### src/rtl/vga_scan_timer_pkg.sv
// Shared VGA timing defaults, counter width and the captured-position record
// used by the scan timer and its downstream renderer/DAC stages.
package vga_scan_timer_pkg;

    localparam int   CNT_W           = 10;
    localparam int   MAX_TOTAL       = 1 << CNT_W;
    localparam logic SYNC_ACTIVE_LOW = 1'b0;

    localparam int DEF_CLK_DIV  = 2;
    localparam int DEF_H_ACTIVE = 640;
    localparam int DEF_H_FP     = 16;
    localparam int DEF_H_SYNC   = 96;
    localparam int DEF_H_BP     = 48;
    localparam int DEF_V_ACTIVE = 480;
    localparam int DEF_V_FP     = 10;
    localparam int DEF_V_SYNC   = 2;
    localparam int DEF_V_BP     = 33;

    typedef struct packed {
        logic [CNT_W-1:0] x;
        logic [CNT_W-1:0] y;
        logic             hsync;
        logic             vsync;
        logic             blank_n;
    } scan_out_t;

    function automatic int axis_total(input int active, input int fp, input int sync, input int bp);
        return active + fp + sync + bp;
    endfunction

    // Idle raster outputs: origin, syncs deasserted, blanked.
    function automatic scan_out_t idle_scan(input logic sync_pol);
        scan_out_t s;
        s.x       = '0;
        s.y       = '0;
        s.hsync   = ~sync_pol;
        s.vsync   = ~sync_pol;
        s.blank_n = 1'b0;
        return s;
    endfunction

endpackage

### src/rtl/vga_axis_counter.sv
// One raster axis: a wrapping position counter with sync-window and
// active-window decodes of the live count.
module vga_axis_counter
    import vga_scan_timer_pkg::*;
#(
    parameter int ACTIVE = 640,
    parameter int FP     = 16,
    parameter int SYNC   = 96,
    parameter int BP     = 48
) (
    input  logic             clock,
    input  logic             reset,
    input  logic             en,
    input  logic             wrap_in,
    output logic [CNT_W-1:0] cnt,
    output logic             wrap_out,
    output logic             sync_raw,
    output logic             active
);

    localparam int TOTAL = axis_total(ACTIVE, FP, SYNC, BP);
    localparam logic [CNT_W-1:0] LAST       = CNT_W'(TOTAL - 1);
    localparam logic [CNT_W:0]   SYNC_START = (CNT_W + 1)'(ACTIVE + FP);
    localparam logic [CNT_W:0]   SYNC_END   = (CNT_W + 1)'(ACTIVE + FP + SYNC);
    localparam logic [CNT_W:0]   ACT_END    = (CNT_W + 1)'(ACTIVE);

    logic [CNT_W-1:0] cnt_q;
    logic             at_end;

    assign at_end   = (cnt_q == LAST);
    assign wrap_out = wrap_in && at_end;
    assign sync_raw = ({1'b0, cnt_q} >= SYNC_START) && ({1'b0, cnt_q} < SYNC_END);
    assign active   = ({1'b0, cnt_q} < ACT_END);
    assign cnt      = cnt_q;

    always_ff @(posedge clock) begin
        if (!reset) begin
            cnt_q <= '0;
        end else if (en && wrap_in) begin
            cnt_q <= at_end ? '0 : cnt_q + 1'b1;
        end
    end

endmodule

### src/rtl/vga_scan_timer.sv
// 640x480@60 raster timing: pixel divider, h/v counters and registered,
// mutually aligned position/sync/blank/tick outputs.
module vga_scan_timer
    import vga_scan_timer_pkg::*;
#(
    parameter int   CLK_DIV  = DEF_CLK_DIV,
    parameter int   H_ACTIVE = DEF_H_ACTIVE,
    parameter int   H_FP     = DEF_H_FP,
    parameter int   H_SYNC   = DEF_H_SYNC,
    parameter int   H_BP     = DEF_H_BP,
    parameter int   V_ACTIVE = DEF_V_ACTIVE,
    parameter int   V_FP     = DEF_V_FP,
    parameter int   V_SYNC   = DEF_V_SYNC,
    parameter int   V_BP     = DEF_V_BP,
    parameter logic SYNC_POL = SYNC_ACTIVE_LOW
) (
    input  logic             clock,
    input  logic             reset,
    output logic [CNT_W-1:0] x,
    output logic [CNT_W-1:0] y,
    output logic             hsync,
    output logic             vsync,
    output logic             blank_n,
    output logic             vga_clk,
    output logic             pix_en,
    output logic             line_tick,
    output logic             frame_tick
);

    localparam int H_TOTAL = axis_total(H_ACTIVE, H_FP, H_SYNC, H_BP);
    localparam int V_TOTAL = axis_total(V_ACTIVE, V_FP, V_SYNC, V_BP);
    localparam int DIV_W   = $clog2(CLK_DIV);
    localparam logic [DIV_W-1:0] DIV_LAST = DIV_W'(CLK_DIV - 1);
    localparam logic [DIV_W-1:0] DIV_HALF = DIV_W'(CLK_DIV / 2);

    if (H_TOTAL > MAX_TOTAL || V_TOTAL > MAX_TOTAL) begin : g_bad_total
        $error("vga_scan_timer: H_TOTAL or V_TOTAL exceeds the counter range");
    end
    if (CLK_DIV < 2 || (CLK_DIV % 2) != 0) begin : g_bad_div
        $error("vga_scan_timer: CLK_DIV must be even and at least 2");
    end

    logic [DIV_W-1:0] div_cnt;
    logic [DIV_W-1:0] div_next;
    logic [CNT_W-1:0] h_cnt;
    logic [CNT_W-1:0] v_cnt;
    logic             h_wrap;
    logic             v_wrap;
    logic             h_sync_raw;
    logic             v_sync_raw;
    logic             h_active;
    logic             v_active;
    logic             at_origin;
    scan_out_t        scan_q;

    assign pix_en   = (div_cnt == DIV_LAST);
    assign div_next = pix_en ? '0 : div_cnt + 1'b1;

    vga_axis_counter #(
        .ACTIVE (H_ACTIVE),
        .FP     (H_FP),
        .SYNC   (H_SYNC),
        .BP     (H_BP)
    ) u_h_axis (
        .clock    (clock),
        .reset    (reset),
        .en       (pix_en),
        .wrap_in  (1'b1),
        .cnt      (h_cnt),
        .wrap_out (h_wrap),
        .sync_raw (h_sync_raw),
        .active   (h_active)
    );

    vga_axis_counter #(
        .ACTIVE (V_ACTIVE),
        .FP     (V_FP),
        .SYNC   (V_SYNC),
        .BP     (V_BP)
    ) u_v_axis (
        .clock    (clock),
        .reset    (reset),
        .en       (pix_en),
        .wrap_in  (h_wrap),
        .cnt      (v_cnt),
        .wrap_out (v_wrap),
        .sync_raw (v_sync_raw),
        .active   (v_active)
    );

    // vga_clk is registered from the next divider value so it always equals div_cnt >= CLK_DIV/2.
    always_ff @(posedge clock) begin
        if (!reset) begin
            div_cnt <= '0;
            vga_clk <= 1'b0;
        end else begin
            div_cnt <= div_next;
            vga_clk <= (div_next >= DIV_HALF);
        end
    end

    // at_origin marks that the live counters sit on (0,0), so the capture knows a frame starts.
    always_ff @(posedge clock) begin
        if (!reset) begin
            scan_q     <= idle_scan(SYNC_POL);
            at_origin  <= 1'b1;
            line_tick  <= 1'b0;
            frame_tick <= 1'b0;
        end else begin
            line_tick  <= 1'b0;
            frame_tick <= 1'b0;
            if (pix_en) begin
                scan_q.x       <= h_cnt;
                scan_q.y       <= v_cnt;
                scan_q.hsync   <= h_sync_raw ? SYNC_POL : ~SYNC_POL;
                scan_q.vsync   <= v_sync_raw ? SYNC_POL : ~SYNC_POL;
                scan_q.blank_n <= h_active && v_active;
                line_tick      <= (h_cnt == '0);
                frame_tick     <= at_origin;
                at_origin      <= v_wrap;
            end
        end
    end

    assign x       = scan_q.x;
    assign y       = scan_q.y;
    assign hsync   = scan_q.hsync;
    assign vsync   = scan_q.vsync;
    assign blank_n = scan_q.blank_n;

endmodule

### config.mk
export PLATFORM = asap7
export DESIGN_NAME = vga_scan_timer
export DESIGN_NICKNAME = d
export VERILOG_FILES = /design/src/rtl/vga_scan_timer_pkg.sv /design/src/rtl/vga_axis_counter.sv /design/src/rtl/vga_scan_timer.sv
export SDC_FILE = /design/constraint.sdc
export NUM_CORES = 1
export LEC_CHECK = 0
export CAP_MARGIN = 10
export CORE_ASPECT_RATIO = 0.6
export CORE_UTILIZATION = 58
export CORNER = BC
export DETAILED_ROUTE_END_ITERATION = 6
export DONT_BUFFER_PORTS = 1
export PLACE_DENSITY = 0.87
export SLEW_MARGIN = 5
export SYNTH_ARGS = -nofsm -noshare
export SYNTH_HDL_FRONTEND = slang
export SYNTH_HIERARCHICAL = 1
export SYNTH_MINIMUM_KEEP_SIZE = 0
export SYNTH_SLANG_ARGS = --single-unit
### constraint.sdc
# times in ps, capacitances in fF
create_clock -name clock -period 285 [get_ports clock]
set_input_delay 57 -clock clock [delete_from_list [all_inputs] [get_ports clock]]
set_output_delay 57 -clock clock [all_outputs]
set_load 5 [all_outputs]
# == After elaboration in Yosys (flattened, before gate mapping) ==
# Cells that the tools add are included.
# totals
register_bits,48
input_bits,2
output_inout_bits,27
word_cells,36
# op_classes
addsub,3
magnitude_cmp,7
n_eq_ne,2
n_mux,5
reduce_logical,7
# ops
operator,count
$add A10 B1 Y10 const B,2
$eq A10 B10 Y1 const B,2
$lt A10 B10 Y1 const B,2
$lt A10 B9 Y1 const B,2
$mux W10,2
$ge A10 B10 Y1 const B,1
$ge A10 B9 Y1 const B,1
$logic_not A10 Y1,1
$logic_and A1 B1 Y1,5
$mux W1,3
$reduce_and A2 Y1,1
$add A1 B1 Y1 const B,1
$ge A1 B1 Y1 const B,1

# == Depth between registers and ports, before layout ==
# Gate-level depths: netlist (run 1).
# logic_depth
word_depth,3
depth_mapped,8
ltp_nobuf,7

# == By module ==
# The synthesis (run 1) kept the hierarchy.
# by_module_without_submodules
module,n_inst,cells_per_inst,area_per_inst_um2,seq_area_each_um2
vga_scan_timer,1,122,15.703,7.873
vga_axis_counter (u_v_axis),1,65,7.961,2.916
vga_axis_counter (u_h_axis),1,59,7.509,2.916

# == Least setup slack after synthesis (run 1) ==
# Ideal clock, no wire load.
# synth_path
path_kind,register -> register
from,register u_h_axis.cnt_q[5] (netlist: u_h_axis/cnt[5])
to,register u_v_axis.cnt_q[4] (netlist: u_v_axis/cnt[4])
setup_time_ps,15.0
arrival_time_ps,204.4
required_time_ps,270.0
setup_slack_ps,65.6
path_stages_with_launch,8
path_buffers,0
period_less_slack_ps,219.4
cell_sequence,DFFHQNx1 -> NAND2x1 -> OR5x1 -> NOR2x1 -> NAND2x1 -> OR5x1 -> XNOR2x2 -> AND2x2
# synth_between
elab_chain_cells,2
# synth_rtl
element,line_no,source
start: declaration,vga_axis_counter.sv:27,logic [CNT_W-1:0] cnt_q;
start signal: assignment,vga_axis_counter.sv:40,cnt_q <= at_end ? '0 : cnt_q + 1'b1;
$eq A10 B10 Y1,vga_axis_counter.sv:30,assign at_end = (cnt_q == LAST);
net h_wrap,vga_scan_timer.sv:47,logic h_wrap;
$logic_and A1 B1 Y1,vga_axis_counter.sv:39,end else if (en && wrap_in) begin
end signal: assignment,vga_axis_counter.sv:40,
end: declaration,vga_axis_counter.sv:27,
# The timed path passes the listed nets, and every way through them passes these cells.
# A chain may end at the register's enable or synchronous reset.

# == Final worst setup path (run 1) ==
# layout_path
from,register u_h_axis.cnt_q[7] (netlist: u_h_axis/cnt[7])
to,register u_v_axis.cnt_q[9] (netlist: u_v_axis/cnt[9])
# The elaborated chain is that of the path after synthesis.

==> flow_summary.ini, run 1 <==
[cells_and_area]
final_area_um2 = 31.97
fin_nets = 247
fillers = 237
stdcell_count = 286
final_cell_mix = INVx1, DFFHQNx1, OA211x2
layout-drive-gt1-share_pct = 34.96
diodes = 0
area_growth_pct = 2.573
layout_commonest_cell = INVx1

[clock_tree]
cts_setup_buffers = 0
cts_buffers = 5
cts_root_buffer = BUFx2
tritoncts = done
postCtsHoldBufs = 0
clkSlewWorstSetupHoldPaths_ps = 32
h-tree-depth = 2
cts_sinks = 47
cts_resized = 0
clockBufferDepth = 2
clk_latency_ps = 42

[setup_path]
worst_setup_path_end_kind = flip-flop
arrival_ps = 264
crit_type = flip-flop to flip-flop
worst-path-max-fanout = 7
startpoint_type = flip-flop
critPathRequiredTime_ps = 318
reg2reg_depth = 7

[sta]
rsz0062_at_grt = false
setup_viol = 0
setup-tns-final_ps = 0
tightest_slew_ps = 83.06
final_hold_viol_count = 0
slew_headroom_pct = 74.05
min_period_ps = 231.5
skew_ps = 4.194
slew_violations = 0
period_share_pct = 81.21
timing.final.ws_setup_ps = 53.54
max_freq_mhz = 4320

[power_and_ir_drop]
intPower_uw = 317.8
vdd_drop_max_v = 0.005780
swShare_pct = 27.64
finalPower_uw = 439.2
p_per_area_nw_per_um2 = 13740
pwr-share-clk_pct = 28.2
switchingPower_uw = 121.4
p_comb_share_pct = 12.0
pwr-share-seq_pct = 59.8
p_leak_uw = 0.02035

[routing]
drc = 0
drtAntennaViolNets = 0
dr.pass1.iters = 4
vias_per_cell = 6.997
wirelength_um = 495
post_drt_wl_per_cell_um = 1.731
vias = 2001
drt_iter0_drc = 95

[floorplanning]
initial_core_util_pct = 61.44
ios = 29
die_w_um = 11.46
fp.coreArea_um2 = 50.74
die_h_um = 7.678
rows = 20
die_area_um2 = 88.02

[logic_synthesis]
synth_warnings = 34
yosysUniqueCellTypes = 30
netlist_area_um2 = 31.17
synthTopCellsByArea = DFFHQNx1, OA211x2, INVx1, OR2x2, OAI21x1
ys_async_sr_fraction_pct = 0
synth_top_area_share_pct = 43.97
yosys_register_bits = 47
synthesis.instances = 246
seq_area_frac_synth_pct = 43.97
syn_area_per_cell_um2 = 0.1267
synthFlopType = DFFHQNx1
synth.largest_area_cell = DFFHQNx1

[min_path]
whs_path_depth = 1
hp-class = input pin to flip-flop

[placement]
port_buffers = 0
gp_congestion = 0.5430
hpwl_um = 356.2
place_inst = 278
postPlaceCellArea_um2 = 31.30
preCtsSetupSlack_ps = 55.58

[global_route]
gr-total-overflow = 0
grt_pass1_vias = 1651
track_usage_pct = 6.938
grt_pass1_wl_um = 790
grt_start_max_net_pins = 42

[run_status]
status = completed

[flow_run]
cap_violations = 0
-- worst paths after layout --
path	slack [ps]	start	end
hold / removal	11	reset	hsync
hold reg to reg	42	at_origin	frame_tick
setup / recovery	54	u_h_axis/cnt[7]	u_v_axis/cnt[9]
setup reg to reg	54	u_h_axis/cnt[7]	u_v_axis/cnt[9]
-- layer usage --
layer	vias to the layer above	wire length, um	global-route usage, %
M7	-	0	0
M6	0	0	0
M5	0	13	1.377
M4	19	67	2.828
M3	143	194	10.58
M2	1040	220	19.43
M1	799	-	-
-- worst max-delay path, cell delays in order (launching register included) --
cell and delay [ps]:
DFFHQNx1 55, INVx2 13, OR5x1 36, NOR2x1 15, NAND2x1 18, OR4x1 49
OAI21x1 14, AND3x2 21
-- per-stage QoR --
stage | hold WS (ps) | utilization (%)
final | 10.92 | 63.02
after global routing | 5.278 | 63.02
after CTS | 7.494 | 63.02
after detailed placement | 43.77 | 61.70
after global placement | 43.65 | 61.70
after floorplan | 41.88 | -
-- power by group through the flow --
stage | registers, uW | logic, uW | clock network, uW
2_1_floorplan | 272 | 54.2 | 0
3_3_place_gp | 272 | 52.9 | 0
3_5_place_dp | 272 | 53.1 | 0
4_1_cts | 263 | 53.2 | 124
5_1_grt | 263 | 54.8 | 131
6_report | 263 | 52.8 | 124
-- sequential cells by signal, summed over array words and instances (netlist names) --
| signal | flops |
|---|---|
| y | 10 |
| vsync | 1 |
| u_v_axis/cnt | 10 |
| vga_clk | 1 |
| u_h_axis/cnt | 10 |
| frame_tick | 1 |
| hsync | 1 |
| line_tick | 1 |
| at_origin | 1 |
| x | 10 |
| blank_n | 1 |
-- logic make-up (layout without fill, tap and decap cells) --
| group | Yosys count | after routing | synth area share (%) |
|---|---|---|---|
| AO/OA/AOI/OAI | 45 | 45 | 16.37 |
| buffers and inverters | 62 | 61 | 11.32 |
| XOR/XNOR | 5 | 5 | 2.619 |
| other | 1 | 2 | 0.1403 |
| AND/OR/NAND/NOR | 86 | 86 | 25.58 |
| flip-flops | 47 | 47 | 43.97 |
-- synth_stat cells, types with 2 or more instances --
cell type  number
INVx1          49
DFFHQNx1       47
OA211x2        27
OR2x2          24
AND3x1         12
AND2x2         11
OAI21x1        11
NAND2x1         9
OR3x1           7
BUFx6f          6
OR4x1           6
AO21x1          4
BUFx2           4
OR5x1           4
XNOR2x2         4
AND4x1          3
NOR2x1          3
AND3x2          2
OA21x2          2
-- cell type report --
cell class              instances  area [um^2]  share of cell area [%]
repair buffers                  2       0.1750                  0.5472
flip-flops and latches         47        13.71                   42.86
clock inverters                 2       0.1895                  0.5928
clock buffers                   6       0.4811                   1.505
tie cells                       2      0.08748                  0.2736
inverters                      51        2.274                   7.114
well taps                      40        1.166                   3.648
multi-input cells             136        13.89                   43.46
(Power assumes the default switching activity.)
==> run 2: changes to the inputs <==
- ABC_AREA: unset -> 1
- clock period: 285 -> 220 ps (I/O delays scaled with it)
==> run 2 against run 1 <==
  * Sequential power rose by 24%
  * Critical path depth rose by 3
  * Fmax rose by 13%
  * Cell area rose by 17%
  * Non-clock buffer count rose by 7
  * Power rose by 22%
  * Synthesized area rose by 13%
  * Largest cell class unchanged
  * Highest routed layer unchanged
==> flow_summary.ini, run 2 <==
[run_status]
status = completed

[clock_tree]
clk_latency_ps = 42
cts_sinks = 47
cts_buffers = 5
cts_resized = 0
cts_root_buffer = BUFx2
clkSlewWorstSetupHoldPaths_ps = 32
cts_setup_buffers = 0
clockBufferDepth = 2
h-tree-depth = 2
postCtsHoldBufs = 2
tritoncts = done

[logic_synthesis]
synthTopCellsByArea = DFFHQNx1, NOR2x1, INVx1, AO21x2, NOR2x2
netlist_area_um2 = 35.14
seq_area_frac_synth_pct = 39.00
synthesis.instances = 275
syn_area_per_cell_um2 = 0.1278
synth_top_area_share_pct = 39.00
synthFlopType = DFFHQNx1
yosysUniqueCellTypes = 32
synth_commonest_cells = INVx1, DFFHQNx1, NOR2x1
yosysMostFrequentCell = INVx1
yosys_register_bits = 47
synth_warnings = 34
synth.largest_area_cell = DFFHQNx1
ys_async_sr_fraction_pct = 0

[floorplanning]
initial_core_util_pct = 59.21
die_w_um = 12.05
fp.coreArea_um2 = 59.34
die_area_um2 = 96.73
die_h_um = 8.029
ios = 29
rows = 22

[sta]
period_share_pct = 93.10
slew_headroom_pct = 68.67
min_period_ps = 204.8
final_hold_viol_count = 0
tightest_slew_ps = 100.2
skew_ps = 4.213
rsz0062_at_grt = false
setup_viol = 0
slew_violations = 0
timing.final.ws_setup_ps = 15.17
holdWs_ps = 6.481
max_freq_mhz = 4882
setup-tns-final_ps = 0

[routing]
post_drt_wl_per_cell_um = 1.656
dr.pass1.iters = 2
vias_per_cell = 6.375
vias = 2110
drt_iter0_drc = 29
drtAntennaViolNets = 0
drc = 0
wirelength_um = 548

[power_and_ir_drop]
p_per_area_nw_per_um2 = 14340
vdd_drop_max_v = 0.006822
p_leak_uw = 0.02279

[placement]
gp_congestion = 0.5524
preCtsSetupSlack_ps = 14.92
port_buffers = 0
hpwl_um = 433

[global_route]
track_usage_pct = 7.088
grt_pass1_wl_um = 892
gr-total-overflow = 0
grt_pass1_vias = 1908
grt_start_max_net_pins = 26

[setup_path]
critPathRequiredTime_ps = 254
startpoint_type = flip-flop
worst_setup_path_end_kind = flip-flop
crit_type = flip-flop to flip-flop
worst-path-max-fanout = 6
arrival_ps = 239
reg2reg_depth = 10

[min_path]
whs_path_depth = 2
hp-class = input pin to flip-flop

[flow_run]
cap_violations = 0

[cells_and_area]
layout-drive-gt1-share_pct = 31.01
area_growth_pct = 6.099
final_util_pct = 62.83
layout_commonest_cell = INVx1
fin_nets = 289
final_cell_mix = INVx1, DFFHQNx1, NOR2x1
diodes = 0
-- run 2: cell types whose count changed in the layout (fill, tap and decap cells not counted), moves of 7 or more --
| cell | previous run | this run |
|---|---|---|
| AO21x2 | 0 | 19 |
| OR3x1 | 7 | 0 |
| OAI21x1 | 11 | 4 |
| OR2x2 | 24 | 0 |
| NAND2x1 | 9 | 17 |
| AND3x1 | 12 | 3 |
| NAND2x2 | 1 | 9 |
| NOR2x2 | 0 | 13 |
| NOR2x1 | 3 | 42 |
| AND2x2 | 11 | 3 |
| OA211x2 | 27 | 2 |
-- run 2: cells by family after synthesis --
| family | share of synthesized area [%] |
|---|---|
| flops | 39.00 |
| compound gates | 16.10 |
| simple gates | 32.95 |
| buf+inv | 10.00 |
| other cells | 0.1245 |
| xor+xnor | 1.826 |
-- run 2: area by class of cell --
type	instances	area, um^2
Clock inverter	1	0.1021
Tie cell	3	0.1312
Fill cell	296	22.06
Clock buffer	6	0.5978
Tap cell	44	1.283
Inverter	60	2.829
Timing Repair Buffer	9	0.7582
Sequential cell	47	13.71
Multi-Input combinational cell	161	17.88
-- run 2: final timing paths --
check | endpoint | startpoint | slack [ps]
setup / recovery | u_v_axis/cnt[5] | u_h_axis/cnt[2] | 15
hold / removal | u_h_axis/cnt[5] | reset | 6
setup reg to reg | u_v_axis/cnt[5] | u_h_axis/cnt[2] | 15
hold reg to reg | vsync | vsync | 38
-- run 2: critical path, stage by stage (launching register included) --
cell,delay (ps)
DFFHQNx1,50
NOR2x2,19
NAND2x2,11
INVx1,11
AND4x1,27
AND2x4,22
NAND2x2,12
INVx3,9
NAND2x2,10
NOR2x1,8
OA21x2,17
-- run 2: stage by stage --
stage | instances | total power [uW] | instance area (um^2)
after CTS | 331 | 535.6 | 37.28
after detailed placement | 322 | 373.4 | 36.44
final | 331 | 534.5 | 37.28
after global routing | 331 | 545.5 | 37.28
after global placement | 322 | 373.2 | 36.44
after floorplan | 277 | 372.8 | 35.23
-- run 2: power by group --
part,internal (uW),total [uW],switching (uW)
Sequential,324,327,2.83
Clock,66.3,173,107
Combinational,9.42,34.6,25.2
Total,400,534,135
-- run 2: metal layers --
metal  track usage, %  share of wire (%)  up-vias  wire length, um
M1                  -                  -      859                -
M2              19.27                 47     1094              258
M3              11.09                 38      138              210
M4              2.719                 12       19               66
M5              1.854                2.2        0               12
M6                  0                  0        0                0
M7                  0                  0        -                0
